<file path="src/rtl/rr_grant_ctrl_pkg.sv">
// Shared arbitration types and helpers for the round-robin grant controller.
package rr_grant_ctrl_pkg;

   typedef enum logic {
      RR_IDLE = 1'b0,
      RR_BUSY = 1'b1
   } rr_state_e;

   // Modulo-n increment. This must also be correct when n is not a power of two.
   function automatic int unsigned rr_next_ptr(input int unsigned idx, input int unsigned n);
      return (idx + 1 >= n) ? 0 : idx + 1;
   endfunction

endpackage

</file>
<file path="src/rtl/rr_grant_ctrl_pick.sv">
// Combinational round-robin picker: the first set request scanning upward from ptr, with wrap.
module rr_pick
   import rr_grant_ctrl_pkg::*;
#(
   parameter int NUM_REQ = 4,
   parameter int IDX_W   = $clog2(NUM_REQ)
) (
   input  logic [NUM_REQ-1:0] req,
   input  logic [IDX_W-1:0]   ptr,
   output logic [NUM_REQ-1:0] win,
   output logic [IDX_W-1:0]   win_idx,
   output logic               win_vld
);

   logic [2*NUM_REQ-1:0] dbl;
   logic                 found;

   // Replicate req to double width, mask out positions below ptr, then take the lowest set bit.
   always_comb begin
      dbl     = '0;
      win     = '0;
      win_idx = '0;
      found   = 1'b0;
      for (int j = 0; j < 2*NUM_REQ; j++) begin
         dbl[j] = req[j % NUM_REQ] & (j >= int'(ptr));
      end
      for (int j = 0; j < 2*NUM_REQ; j++) begin
         if (!found && dbl[j]) begin
            found                                         = 1'b1;
            win[(j >= NUM_REQ) ? (j - NUM_REQ) : j]       = 1'b1;
            win_idx = IDX_W'((j >= NUM_REQ) ? (j - NUM_REQ) : j);
         end
      end
      win_vld = found;
   end

endmodule

</file>
<file path="src/rtl/rr_grant_ctrl.sv">
// Registered round-robin arbiter with grant hold until handshake and a lock for multi-beat transfers.
//
//   state   | meaning
//   --------+----------------------------------------------
//   RR_IDLE | no grant outstanding
//   RR_BUSY | gnt held until gnt_vld & gnt_rdy handshake
module rr_grant_ctrl
   import rr_grant_ctrl_pkg::*;
#(
   parameter int NUM_REQ = 4,
   parameter int IDX_W   = $clog2(NUM_REQ)
) (
   input  logic               clk,
   input  logic               rst_n,
   input  logic [NUM_REQ-1:0] req,
   input  logic               lock,
   output logic [NUM_REQ-1:0] gnt,
   output logic [IDX_W-1:0]   gnt_idx,
   output logic               gnt_vld,
   input  logic               gnt_rdy,
   output logic [IDX_W-1:0]   ptr
);

   rr_state_e            state, state_nxt;
   logic [NUM_REQ-1:0]   gnt_nxt;
   logic [IDX_W-1:0]     idx_nxt;
   logic [IDX_W-1:0]     ptr_nxt;
   logic [IDX_W-1:0]     ptr_adv;
   logic [NUM_REQ-1:0]   pick_req;
   logic [IDX_W-1:0]     pick_ptr;
   logic [NUM_REQ-1:0]   pick_gnt;
   logic [IDX_W-1:0]     pick_idx;
   logic                 pick_vld;

   // The pointer advance and the owner mask only matter on a BUSY handshake, so one picker serves both states.
   assign ptr_adv  = IDX_W'(rr_next_ptr(32'(gnt_idx), NUM_REQ));
   assign pick_req = (state == RR_BUSY) ? (req & ~gnt) : req;
   assign pick_ptr = (state == RR_BUSY) ? ptr_adv : ptr;

   rr_pick #(
      .NUM_REQ (NUM_REQ),
      .IDX_W   (IDX_W)
   ) u_pick (
      .req     (pick_req),
      .ptr     (pick_ptr),
      .win     (pick_gnt),
      .win_idx (pick_idx),
      .win_vld (pick_vld)
   );

   // State and output registers; reset clears every grant output immediately.
   always_ff @(posedge clk or negedge rst_n) begin
      if (!rst_n) begin
         state   <= RR_IDLE;
         gnt     <= '0;
         gnt_idx <= '0;
         gnt_vld <= 1'b0;
         ptr     <= '0;
      end else begin
         state   <= state_nxt;
         gnt     <= gnt_nxt;
         gnt_idx <= idx_nxt;
         gnt_vld <= |gnt_nxt;
         ptr     <= ptr_nxt;
      end
   end

   // Next-state and next-grant logic. The grant is frozen until a handshake.
   always_comb begin
      state_nxt = state;
      gnt_nxt   = gnt;
      idx_nxt   = gnt_idx;
      ptr_nxt   = ptr;
      case (state)
         RR_IDLE: begin
            if (pick_vld) begin
               state_nxt = RR_BUSY;
               gnt_nxt   = pick_gnt;
               idx_nxt   = pick_idx;
            end
         end
         RR_BUSY: begin
            if (gnt_rdy && !lock) begin
               ptr_nxt = ptr_adv;
               if (pick_vld) begin
                  gnt_nxt = pick_gnt;
                  idx_nxt = pick_idx;
               end else begin
                  state_nxt = RR_IDLE;
                  gnt_nxt   = '0;
                  idx_nxt   = '0;
               end
            end
         end
         default: begin
            state_nxt = RR_IDLE;
            gnt_nxt   = '0;
            idx_nxt   = '0;
         end
      endcase
   end

`ifndef ASSERT_OFF
   a_gnt_onehot: assert property (@(posedge clk) disable iff (!rst_n) $onehot0(gnt));
   a_gnt_stable: assert property (@(posedge clk) disable iff (!rst_n)
                                  (gnt_vld && !gnt_rdy) |=> $stable(gnt));
   a_gnt_vld:    assert property (@(posedge clk) disable iff (!rst_n) gnt_vld == (|gnt));
`endif

endmodule

</file>
<file path="config.mk">
export PLATFORM = asap7
export DESIGN_NAME = rr_grant_ctrl
export DESIGN_NICKNAME = d
export VERILOG_FILES = /design/src/rtl/rr_grant_ctrl_pkg.sv /design/src/rtl/rr_grant_ctrl_pick.sv /design/src/rtl/rr_grant_ctrl.sv
export SDC_FILE = /design/constraint.sdc
export NUM_CORES = 1
export LEC_CHECK = 0
export BUFFER_PORTS_ARGS = -buffer_cell BUFx2_ASAP7_75t_R
export CAP_MARGIN = 20
export CELL_PAD_IN_SITES_DETAIL_PLACEMENT = 1
export CELL_PAD_IN_SITES_GLOBAL_PLACEMENT = 2
export CORE_MARGIN = 3
export CORE_UTILIZATION = 30
export CORNER = TC
export CTS_CLUSTER_SIZE = 10
export DETAILED_ROUTE_END_ITERATION = 10
export PLACE_DENSITY_LB_ADDON = 0.12
export SLEW_MARGIN = 15
export SYNTH_ARGS = -nofsm -noshare
export SYNTH_HDL_FRONTEND = slang
export SYNTH_HIERARCHICAL = 1
export SYNTH_MINIMUM_KEEP_SIZE = 0
export SYNTH_SLANG_ARGS = --single-unit
</file>
<file path="constraint.sdc">
# times in ps, capacitances in fF
create_clock -name clk -period 400 [get_ports clk]
set_input_delay 80 -clock clk [delete_from_list [all_inputs] [get_ports clk]]
set_output_delay 80 -clock clk [all_outputs]
set_load 0.5 [all_outputs]
</file>
==> flow_metrics.py, run 1 <==
metrics = {
    "clock_tree": {
        "postCtsResizedCells": 0,
        "cts_setup_buffers": 0,
        "cts.root.buffer_cell": "BUFx2_ASAP7_75t_R",
        "cts_tree": "built",
        "cts.hold.buffers_added": 0,
        "max-clock-path-buffers": 2,
        "clkSinkCount": 10,
        "worstSkewPairLatency_ps": 40,
        "cts-htree-levels": 1,
        "cts-buffers-inserted": 3,
        "clk_pin_slew_ps": 20,
    },
    "timing": {
        "grt_setup_unrepaired": "false",
        "worst-slew-pin-transition_ps": 58.8,
        "final_max_slew_viol_count": 0,
        "final_period_minus_worst_setup_slack_ps": 371,
        "final_min_period_over_clock_period_pct": 92.7,
        "report.final.setup_viol": 0,
        "hold_slack_ps": 35.4,
        "finalClockSkew_ps": 2.54,
        "max_freq_mhz": 2700,
        "maxSlewHeadroom_pct": 81.6,
        "setup-tns-final_ps": 0,
        "report.final.hold_viol_count": 0,
    },
    "worst_setup_path": {
        "setup_cp_type": "reg2reg",
        "crit_path_top_delay_cell": "DFFASRHQNx1_ASAP7_75t_R",
        "max_stage_delay_ps": 82,
        "startpoint_kind_of_the_worst_setup_timing_path": "flip-flop",
        "capturing_element_type_of_the_critical_path": "flip-flop",
        "worstPathRequired_ps": 437,
        "path_max_fanout": 12,
        "crit_path_cell_trace": "BUFx3 -> NAND2x1 -> OA21x2 -> INVx1 -> AO22x2 -> AND2x4 -> AND2x2 -> AO21x1 -> AO222x2 -> OR5x1",
        "arrival_time_at_the_worst_endpoint_ps": 407,
    },
    "logic_synthesis": {
        "synth_cell_types": 31,
        "mappedNetlistArea_um2": 11.8,
        "synth.top_cells.by_area": "DFFASRHQNx1_ASAP7_75t_R 32%, OA21x2_ASAP7_75t_R 9.5%, AO21x1_ASAP7_75t_R 8.9%, INVx1_ASAP7_75t_R 4.8%, AND2x2_ASAP7_75t_R 4.5%",
        "post_synth_inst_count": 94,
        "synth.cells.most_frequent": "13 x INVx1_ASAP7_75t_R, 12 x AO21x1_ASAP7_75t_R, 11 x OA21x2_ASAP7_75t_R",
        "yosysSeqAreaShare_pct": 32.2,
        "avgSynthCellArea_um2": 0.125,
        "netlist.top_cell.by_area": "DFFASRHQNx1_ASAP7_75t_R",
        "synthesis.yosys.warnings": 33,
        "synth_most_common_cell": "INVx1_ASAP7_75t_R",
        "yosys_register_bits": 10,
        "synth_top_area_share_pct": 32.2,
        "yosys_most_used_dff": "DFFASRHQNx1_ASAP7_75t_R",
        "async_reset_ff_share_pct": 100,
    },
    "outcome": {
        "run_status": "completed",
    },
    "routing": {
        "wl_m4_um": 28,
        "drt_iter0_drc": 0,
        "dr_total_vias": 951,
        "detail_route.vias_per_cell": 5.76,
        "route.detailed.drc": 0,
        "routed_wl_um": 304,
        "avgRoutedWirePerCell_um": 1.84,
        "antenna_violating_nets_post_route": 0,
        "drt_pre_antenna_iters": 1,
        "routedLengthm2_um": 118,
        "wl_m3_um": 143,
    },
    "job": {
        "max_cap_viol_count": 0,
    },
    "floorplan": {
        "area_of_the_core_region_um2": 36.9,
        "dieHeight_um": 12.3,
        "pin_count": 17,
        "floorplan.initialDensity_pct": 31.9,
        "placementRows": 22,
        "die-width_um": 12.3,
        "dieArea_um2": 150,
    },
    "grt": {
        "global_route.usage.total_pct": 2.47,
        "grt-ovfl-total": 0,
        "grt_pass1_vias": 943,
        "pin_count_of_the_biggest_net_entering_global_routing": 13,
        "grt_first_pass_wirelength_um": 458,
    },
    "cells_and_area": {
        "fin_nets": 130,
        "area_delta_synth_final_pct": 25.2,
        "drive_above_1_share_pct": 47.9,
        "insertedDiodeCount": 0,
    },
    "placed_design": {
        "gp_congestion": 0.497,
        "io_buffers": 16,
        "dp_hpwl_um": 253,
    },
    "power": {
        "power.ir.vdd_worst_v": 0.00277,
        "leakagePower_nw": 10.3,
        "power-per-cell-area_nw_per_um2": 16900,
    },
    "hold_path": {
        "hold_path.class": "in2async",
    },
}
[routing by layer]
metal | global-route usage (%) | part of all wire, % | vias to the layer above
M5 | 0.919 | 4.3 | 0
M3 | 4.83 | 47 | 35
M1 | - | - | 372
M2 | 4.69 | 39 | 533
M7 | 0 | 0 | -
M6 | 0 | 0 | 0
M4 | 1.59 | 9.2 | 11
[logic make-up (layout without fill, tap and decap cells)]
family          after synthesis  in the layout  synth area share, %
flops                        10             10                 32.2
buf+inv                      20             38                 10.4
other cells                   1             10                0.372
xor+xnor                      1              1                 1.36
simple gates                 25             25                 20.6
compound gates               37             37                 35.1
[final cells by class]
| type | instances | area (um^2) |
|---|---|---|
| Tie cell | 10 | 0.437 |
| Sequential cell | 10 | 3.79 |
| Fill cell | 254 | 22.2 |
| Multi-Input combinational cell | 63 | 6.71 |
| Timing Repair Buffer | 18 | 1.34 |
| Clock buffer | 4 | 0.394 |
| Inverter | 16 | 0.773 |
| Tap cell | 44 | 1.28 |
[state kept, by name, summed over array words and instances (netlist names)]
| signal | flops |
|---|---|
| ptr | 2 |
| gnt | 4 |
| gnt_idx | 2 |
| gnt_vld | 1 |
| state | 1 |
[per-stage QoR]
step	worst slack (ps)	std cells	power, mW	util, %	area [um^2]
after floorplan	24.1	103	0.195	-	12.2
after global routing	19.1	165	0.262	39.9	14.7
after CTS	30.6	165	0.252	39.9	14.7
after detailed placement	32.6	161	0.226	38.9	14.3
final	29.2	165	0.249	39.9	14.7
after global placement	37.8	161	0.226	38.9	14.3
[power by group]
part	total [mW]	leakage, nW	switching, mW	internal [mW]
combinational	0.167	8.09	0.0806	0.0862
sequential	0.0564	1.72	0.00858	0.0478
clock	0.0263	0.443	0.0103	0.0160
total	0.249	10.3	0.0995	0.150
[worst max-delay path, delay by kind of cell (launching register included)]
kind | cells | cell delay [ps]
AND/OR/NAND/NOR | 4 | 99
flip-flops | 1 | 82
AO/OA/AOI/OAI | 4 | 125
buffers and inverters | 2 | 58
[cells in the final DEF, fill, tap and decap left out, drive strengths merged]
cell and count:
OA22 1, OA211 4, AO32 1, OAI22 1
OR5 1, AO222 3, AND2 7, OR4 1
XOR2 1, NAND2 7, TIEHI 10, AO22 1
DFFASRHQN 10, OR3 3, OA21 11, AOI22 1
AO221 1, BUF 22, AOI21 1, INV 16
OR2 2, AO21 12, AND3 2, NOR2 2
[worst paths after layout]
kind | start | to | slack, ps | cells after the start
hold / removal | rst_n | gnt[2] | 35 | 1
max in group asynchronous | rst_n | ptr[0] | 347 | 1
min in group clk | gnt_idx[1] | gnt_idx[1] | 77 | 2
setup / recovery | state | gnt_vld | 29 | 10
setup reg to reg | state | gnt_vld | 29 | 10
hold reg to reg | gnt_idx[1] | gnt_idx[1] | 77 | 2
Power figures use the tool's default switching activity.
==> inputs of run 2 (changes only) <==
PLACE_DENSITY = 0.71   (was not set)
PLACE_DENSITY_LB_ADDON = not set   (was 0.12)
SETUP_SLACK_MARGIN = 40.0   (was not set)
==> flow_metrics.py, run 2 (synthesized netlist as in run 1, its figures left out) <==
metrics = {
    "outcome": {
        "run_status": "completed",
    },
    "placed_design": {
        "gp_congestion": 0.489,
        "dp_hpwl_um": 254,
        "placement.cell_area_um2": 14.4,
        "placed_cells": 162,
        "io_buffers": 16,
    },
    "worst_setup_path": {
        "crit_path_cell_trace": "XOR2x2 -> OA21x2 -> INVx4 -> NAND2x2 -> AO21x1 -> OA211x2 -> AND2x2 -> AO21x1 -> AO222x2 -> OR5x1",
        "path_max_fanout": 6,
        "worst_r2r_setup_slack_ps": 49,
        "crit_path_top_delay_cell": "DFFASRHQNx1_ASAP7_75t_R",
        "capturing_element_type_of_the_critical_path": "flip-flop",
        "worst-path-buf-inv": 1,
        "worstPathRequired_ps": 433,
        "path_delay_family": "compound AO/OA/AOI/OAI gates",
        "max_stage_delay_ps": 65,
        "arrival_time_at_the_worst_endpoint_ps": 384,
        "cp_most_frequent_cell": "AO21x1_ASAP7_75t_R",
        "setup_cp_type": "reg2reg",
        "startpoint_kind_of_the_worst_setup_timing_path": "flip-flop",
        "critPathLaunch": "gnt_idx[0]",
        "worst_r2r_path_depth": 10,
        "r2r_start": "gnt_idx[0]",
        "depth_of_the_critical_timing_path_with_buffers_and_inverters_included": 10,
    },
    "cells_and_area": {
        "layout.cells.most_common": "BUFx2_ASAP7_75t_R",
        "top_regs": "gnt x4, gnt_idx x2, ptr x2",
        "area_delta_synth_final_pct": 25.9,
        "largest_reg_flops": 4,
        "fill_cells": 259,
        "multiInputGateArea_um2": 6.71,
        "final_cell_mix": "19 x BUFx2_ASAP7_75t_R, 13 x INVx1_ASAP7_75t_R, 12 x AO21x1_ASAP7_75t_R",
        "drive_above_1_share_pct": 48.8,
        "final_cells": 167,
        "largest_register": "gnt",
        "insertedDiodeCount": 0,
        "finish.utilization_pct": 40.2,
        "layout.cell_area.non_filler_um2": 14.8,
        "ff_latch_area_um2": 3.79,
        "fin_nets": 133,
    },
    "routing": {
        "routed_wl_um": 293,
        "wl_m3_um": 148,
        "route.detailed.drc": 0,
        "dr_total_vias": 942,
        "drt_iter0_drc": 15,
        "avgRoutedWirePerCell_um": 1.75,
        "detail_route.vias_per_cell": 5.64,
        "drt_pre_antenna_iters": 3,
        "antenna_violating_nets_post_route": 0,
        "routedLengthm2_um": 118,
        "wl_m4_um": 19,
    },
    "timing": {
        "report.final.setup_viol": 0,
        "final_max_slew_viol_count": 0,
        "max_freq_mhz": 2850,
        "final_period_minus_worst_setup_slack_ps": 351,
        "final_min_period_over_clock_period_pct": 87.8,
        "report.final.hold_viol_count": 0,
        "maxSlewHeadroom_pct": 86.2,
        "setup-tns-final_ps": 0,
        "worst-slew-pin-transition_ps": 44.2,
        "finalClockSkew_ps": 2.25,
        "grt_setup_unrepaired": "false",
    },
    "floorplan": {
        "floorplan.initialDensity_pct": 31.9,
        "area_of_the_core_region_um2": 36.9,
        "pin_count": 17,
        "dieArea_um2": 150,
        "dieHeight_um": 12.3,
        "die-width_um": 12.3,
        "placementRows": 22,
    },
    "power": {
        "power-per-cell-area_nw_per_um2": 16700,
        "power_frac_seq_pct": 22.6,
        "pwr-share-comb_pct": 70.7,
        "leakagePower_nw": 10.4,
        "cellInternalPower_mw": 0.149,
        "power.ir.vdd_worst_v": 0.00291,
        "p_switching_mw": 0.0982,
        "sw_frac_of_total_pct": 39.8,
        "pwr-share-clk_pct": 6.7,
        "power.total_mw": 0.247,
    },
    "grt": {
        "grt_first_pass_wirelength_um": 445,
        "grt-ovfl-total": 0,
        "global_route.usage.total_pct": 2.34,
        "pin_count_of_the_biggest_net_entering_global_routing": 12,
        "grt_pass1_vias": 901,
    },
    "hold_path": {
        "hold_path.class": "in2async",
    },
    "clock_tree": {
        "cts.root.buffer_cell": "BUFx2_ASAP7_75t_R",
        "max-clock-path-buffers": 2,
        "clk_pin_slew_ps": 17,
        "clkSinkCount": 10,
        "cts_tree": "built",
        "cts-htree-levels": 1,
        "cts-buffers-inserted": 3,
        "worstSkewPairLatency_ps": 38,
        "postCtsResizedCells": 0,
    },
    "job": {
        "max_cap_viol_count": 0,
    },
}
==> run 2: timing repair <==
item / CTS / global route
endpoints found under the setup margin: 0 / 1
hold buffers: 0 / 0
setup buffers: 0 / 2
==> run 2: stage by stage <==
stage,setup slack [ps],hold WS [ps]
2_1_floorplan,44.7,58.8
3_3_place_gp,49.7,80.1
3_5_place_dp,48.6,80.5
4_1_cts,44.4,37.5
5_1_grt,40.7,36.5
6_report,48.9,38.5
==> run 2: power groups by stage <==
stage               sequential [mW]  combinational [mW]  clock [mW]
floorplan                    0.0566               0.139           0
global placement             0.0567               0.168           0
detailed placement           0.0570               0.169           0
CTS                          0.0562               0.169      0.0171
global route                 0.0569               0.184      0.0184
finish                       0.0559               0.175      0.0165
==> run 2: cell type report <==
cell class	count	area share, %
multi-input cells	63	45.3
inverters	16	5.22
tie cells	10	2.95
repair buffers	21	10.8
flip-flops and latches	10	25.6
well taps	44	8.66
clock buffers	3	1.48
==> run 2: worst register-to-register path, stage delays in order (launching register included) <==
cell                     delay, ps
DFFASRHQNx1_ASAP7_75t_R         65
XOR2x2_ASAP7_75t_R              33
OA21x2_ASAP7_75t_R              34
INVx4_ASAP7_75t_R               17
NAND2x2_ASAP7_75t_R             11
AO21x1_ASAP7_75t_R              20
OA211x2_ASAP7_75t_R             36
AND2x2_ASAP7_75t_R              21
AO21x1_ASAP7_75t_R              21
AO222x2_ASAP7_75t_R             41
OR5x1_ASAP7_75t_R               47
==> run 2: layer usage <==
metal  GRT usage [%]  share of wire, %  vias up
M7                 0                 0        -
M6                 0                 0        0
M5             0.351               2.0        0
M4              1.33               6.5        6
M3              5.01                51       32
M2              4.58                40      527
M1                 -                 -      377
==> run 2: final timing paths <==
check / end
min in group clk: gnt_idx[1]
max: gnt_vld
max in group asynchronous: gnt[1]
min: ptr[0]
min reg2reg: gnt_idx[1]
max reg2reg: gnt_vld
==> inputs of run 3 (changes only) <==
CELL_PAD_IN_SITES_GLOBAL_PLACEMENT = 1   (was 2)
PLACE_DENSITY = 0.61   (was 0.71)
==> flow_metrics.py, run 3 (synthesized netlist as in run 1, its figures left out) <==
metrics = {
    "clock_tree": {
        "clk_pin_slew_ps": 21,
        "cts_tree": "built",
        "worstSkewPairLatency_ps": 41,
        "max-clock-path-buffers": 2,
        "cts.root.buffer_cell": "BUFx2_ASAP7_75t_R",
        "cts-htree-levels": 1,
        "clkSinkCount": 10,
        "cts-buffers-inserted": 3,
    },
    "timing": {
        "setup-tns-final_ps": 0,
        "report.final.setup_viol": 0,
        "report.final.hold_viol_count": 0,
        "max_freq_mhz": 2780,
        "grt_setup_unrepaired": "true",
        "final_period_minus_worst_setup_slack_ps": 359,
        "finalClockSkew_ps": 2.85,
        "maxSlewHeadroom_pct": 85.0,
        "final_min_period_over_clock_period_pct": 89.8,
        "final_max_slew_viol_count": 0,
        "worst-slew-pin-transition_ps": 48.0,
    },
    "power": {
        "leakagePower_nw": 11.2,
        "power_frac_seq_pct": 21.0,
        "p_switching_mw": 0.106,
        "cellInternalPower_mw": 0.162,
        "power-per-cell-area_nw_per_um2": 17500,
        "power.ir.vdd_worst_v": 0.00296,
        "sw_frac_of_total_pct": 39.5,
        "pwr-share-comb_pct": 69.0,
        "pwr-share-clk_pct": 10.0,
    },
    "worst_setup_path": {
        "worst_r2r_setup_slack_ps": 41,
        "regToRegEndpoint": "gnt_vld",
        "arrival_time_at_the_worst_endpoint_ps": 394,
        "worstPathRequired_ps": 434,
        "r2r_start": "gnt_idx[0]",
        "worst_r2r_path_depth": 10,
        "startpoint_kind_of_the_worst_setup_timing_path": "flip-flop",
        "capturing_element_type_of_the_critical_path": "flip-flop",
        "path_max_fanout": 4,
        "setup_cp_type": "reg2reg",
    },
    "job": {
        "max_cap_viol_count": 0,
    },
    "hold_path": {
        "hold_path.class": "in2async",
    },
    "floorplan": {
        "area_of_the_core_region_um2": 36.9,
        "dieHeight_um": 12.3,
        "placementRows": 22,
        "pin_count": 17,
        "dieArea_um2": 150,
        "die-width_um": 12.3,
        "floorplan.initialDensity_pct": 31.9,
    },
    "cells_and_area": {
        "fin_nets": 136,
        "top_regs": "gnt x4, gnt_idx x2, ptr x2",
        "largest_reg_flops": 4,
        "final_cells": 171,
        "drive_above_1_share_pct": 50.4,
        "largest_register": "gnt",
        "layout.cells.most_common": "BUFx2_ASAP7_75t_R",
        "area_delta_synth_final_pct": 30.1,
        "multiInputGateArea_um2": 6.77,
        "final_cell_mix": "19 x BUFx2_ASAP7_75t_R, 13 x INVx1_ASAP7_75t_R, 12 x AO21x1_ASAP7_75t_R",
        "insertedDiodeCount": 0,
        "fill_cells": 268,
        "ff_latch_area_um2": 3.79,
    },
    "routing": {
        "antenna_violating_nets_post_route": 0,
        "route.detailed.drc": 0,
        "dr_total_vias": 1020,
        "drt_pre_antenna_iters": 2,
        "detail_route.vias_per_cell": 5.96,
        "drt_iter0_drc": 11,
        "avgRoutedWirePerCell_um": 1.95,
        "routed_wl_um": 334,
    },
    "grt": {
        "global_route.usage.total_pct": 2.72,
        "grt_pass1_vias": 981,
        "pin_count_of_the_biggest_net_entering_global_routing": 11,
        "grt_first_pass_wirelength_um": 515,
        "grt-ovfl-total": 0,
    },
    "placed_design": {
        "placed_cells": 162,
        "io_buffers": 16,
        "gp_congestion": 0.473,
        "dp_hpwl_um": 258,
    },
    "outcome": {
        "run_status": "completed",
    },
}
[run 3: changes by cell type in the layout (fill, tap and decap cells not counted), sizes merged]
cell / change
BUF: +4
[run 3: how the worst max path moves through the flow]
stage	startpoint	to	slack (ps)	cells after the start
final	gnt_idx[0]	gnt_vld	41	10
after global routing	gnt_idx[0]	gnt_vld	35	10
after CTS	gnt_idx[1]	gnt_vld	42	10
after detailed placement	state	gnt_vld	37	9
after global placement	state	gnt_vld	40	9
after floorplan	gnt_idx[0]	gnt_vld	45	10
[run 3: worst max-delay path, cell delays in order (launching register included)]
cell and delay [ps]:
DFFASRHQNx1_ASAP7_75t_R 66, XOR2x2_ASAP7_75t_R 35, OA21x2_ASAP7_75t_R 34, BUFx3_ASAP7_75t_R 24, AO21x1_ASAP7_75t_R 21, AO22x2_ASAP7_75t_R 27
AND2x4_ASAP7_75t_R 19, AND2x4_ASAP7_75t_R 17, AO21x1_ASAP7_75t_R 21, AO222x2_ASAP7_75t_R 41, OR5x1_ASAP7_75t_R 47
[run 3: power groups by stage]
stage | clock [mW] | combinational (mW) | sequential [mW]
after floorplan | 0 | 0.139 | 0.0566
after global placement | 0 | 0.168 | 0.0578
after detailed placement | 0 | 0.169 | 0.0579
after CTS | 0.0272 | 0.180 | 0.0564
after global routing | 0.0285 | 0.195 | 0.0570
final | 0.0268 | 0.185 | 0.0563
[run 3: metal layers]
metal	wire, um	global-route usage [%]	share of wire (%)	vias up
M2	129	5.11	39	580
M5	10	0.703	3.0	0
M3	156	5.27	47	48
M4	38	2.21	11	8
M7	0	0	0	-
M1	-	-	-	384
M6	0	0	0	0
[run 3: through the flow]
step                      hold WS, ps  cell area, um^2  setup slack, ps  util (%)  total power, mW
after global placement           81.0             14.4             39.8      39.1            0.226
after detailed placement         81.2             14.4             37.5      39.1            0.227
after CTS                        34.9             15.2             42.1      41.1            0.263
after floorplan                  58.8             12.2             44.7         -            0.195
final                            35.0             15.3             40.6      41.5            0.268
after global routing             34.5             15.3             34.6      41.5            0.280
[run 3: layout make-up]
type | count | share of cell area [%]
multi-input cells | 63 | 44.2
flip-flops and latches | 10 | 24.8
repair buffers | 24 | 12.2
well taps | 44 | 8.38
inverters | 16 | 5.05
tie cells | 10 | 2.86
clock buffers | 4 | 2.57
[run 3: repair_timing]
| action | CTS | global route |
|---|---|---|
| pin swaps | 0 | 4 |
| hold buffers | 0 | 0 |
| setup buffers | 4 | 1 |
| endpoints found under the setup margin | 1 | 1 |
| gates resized for setup | 0 | 1 |
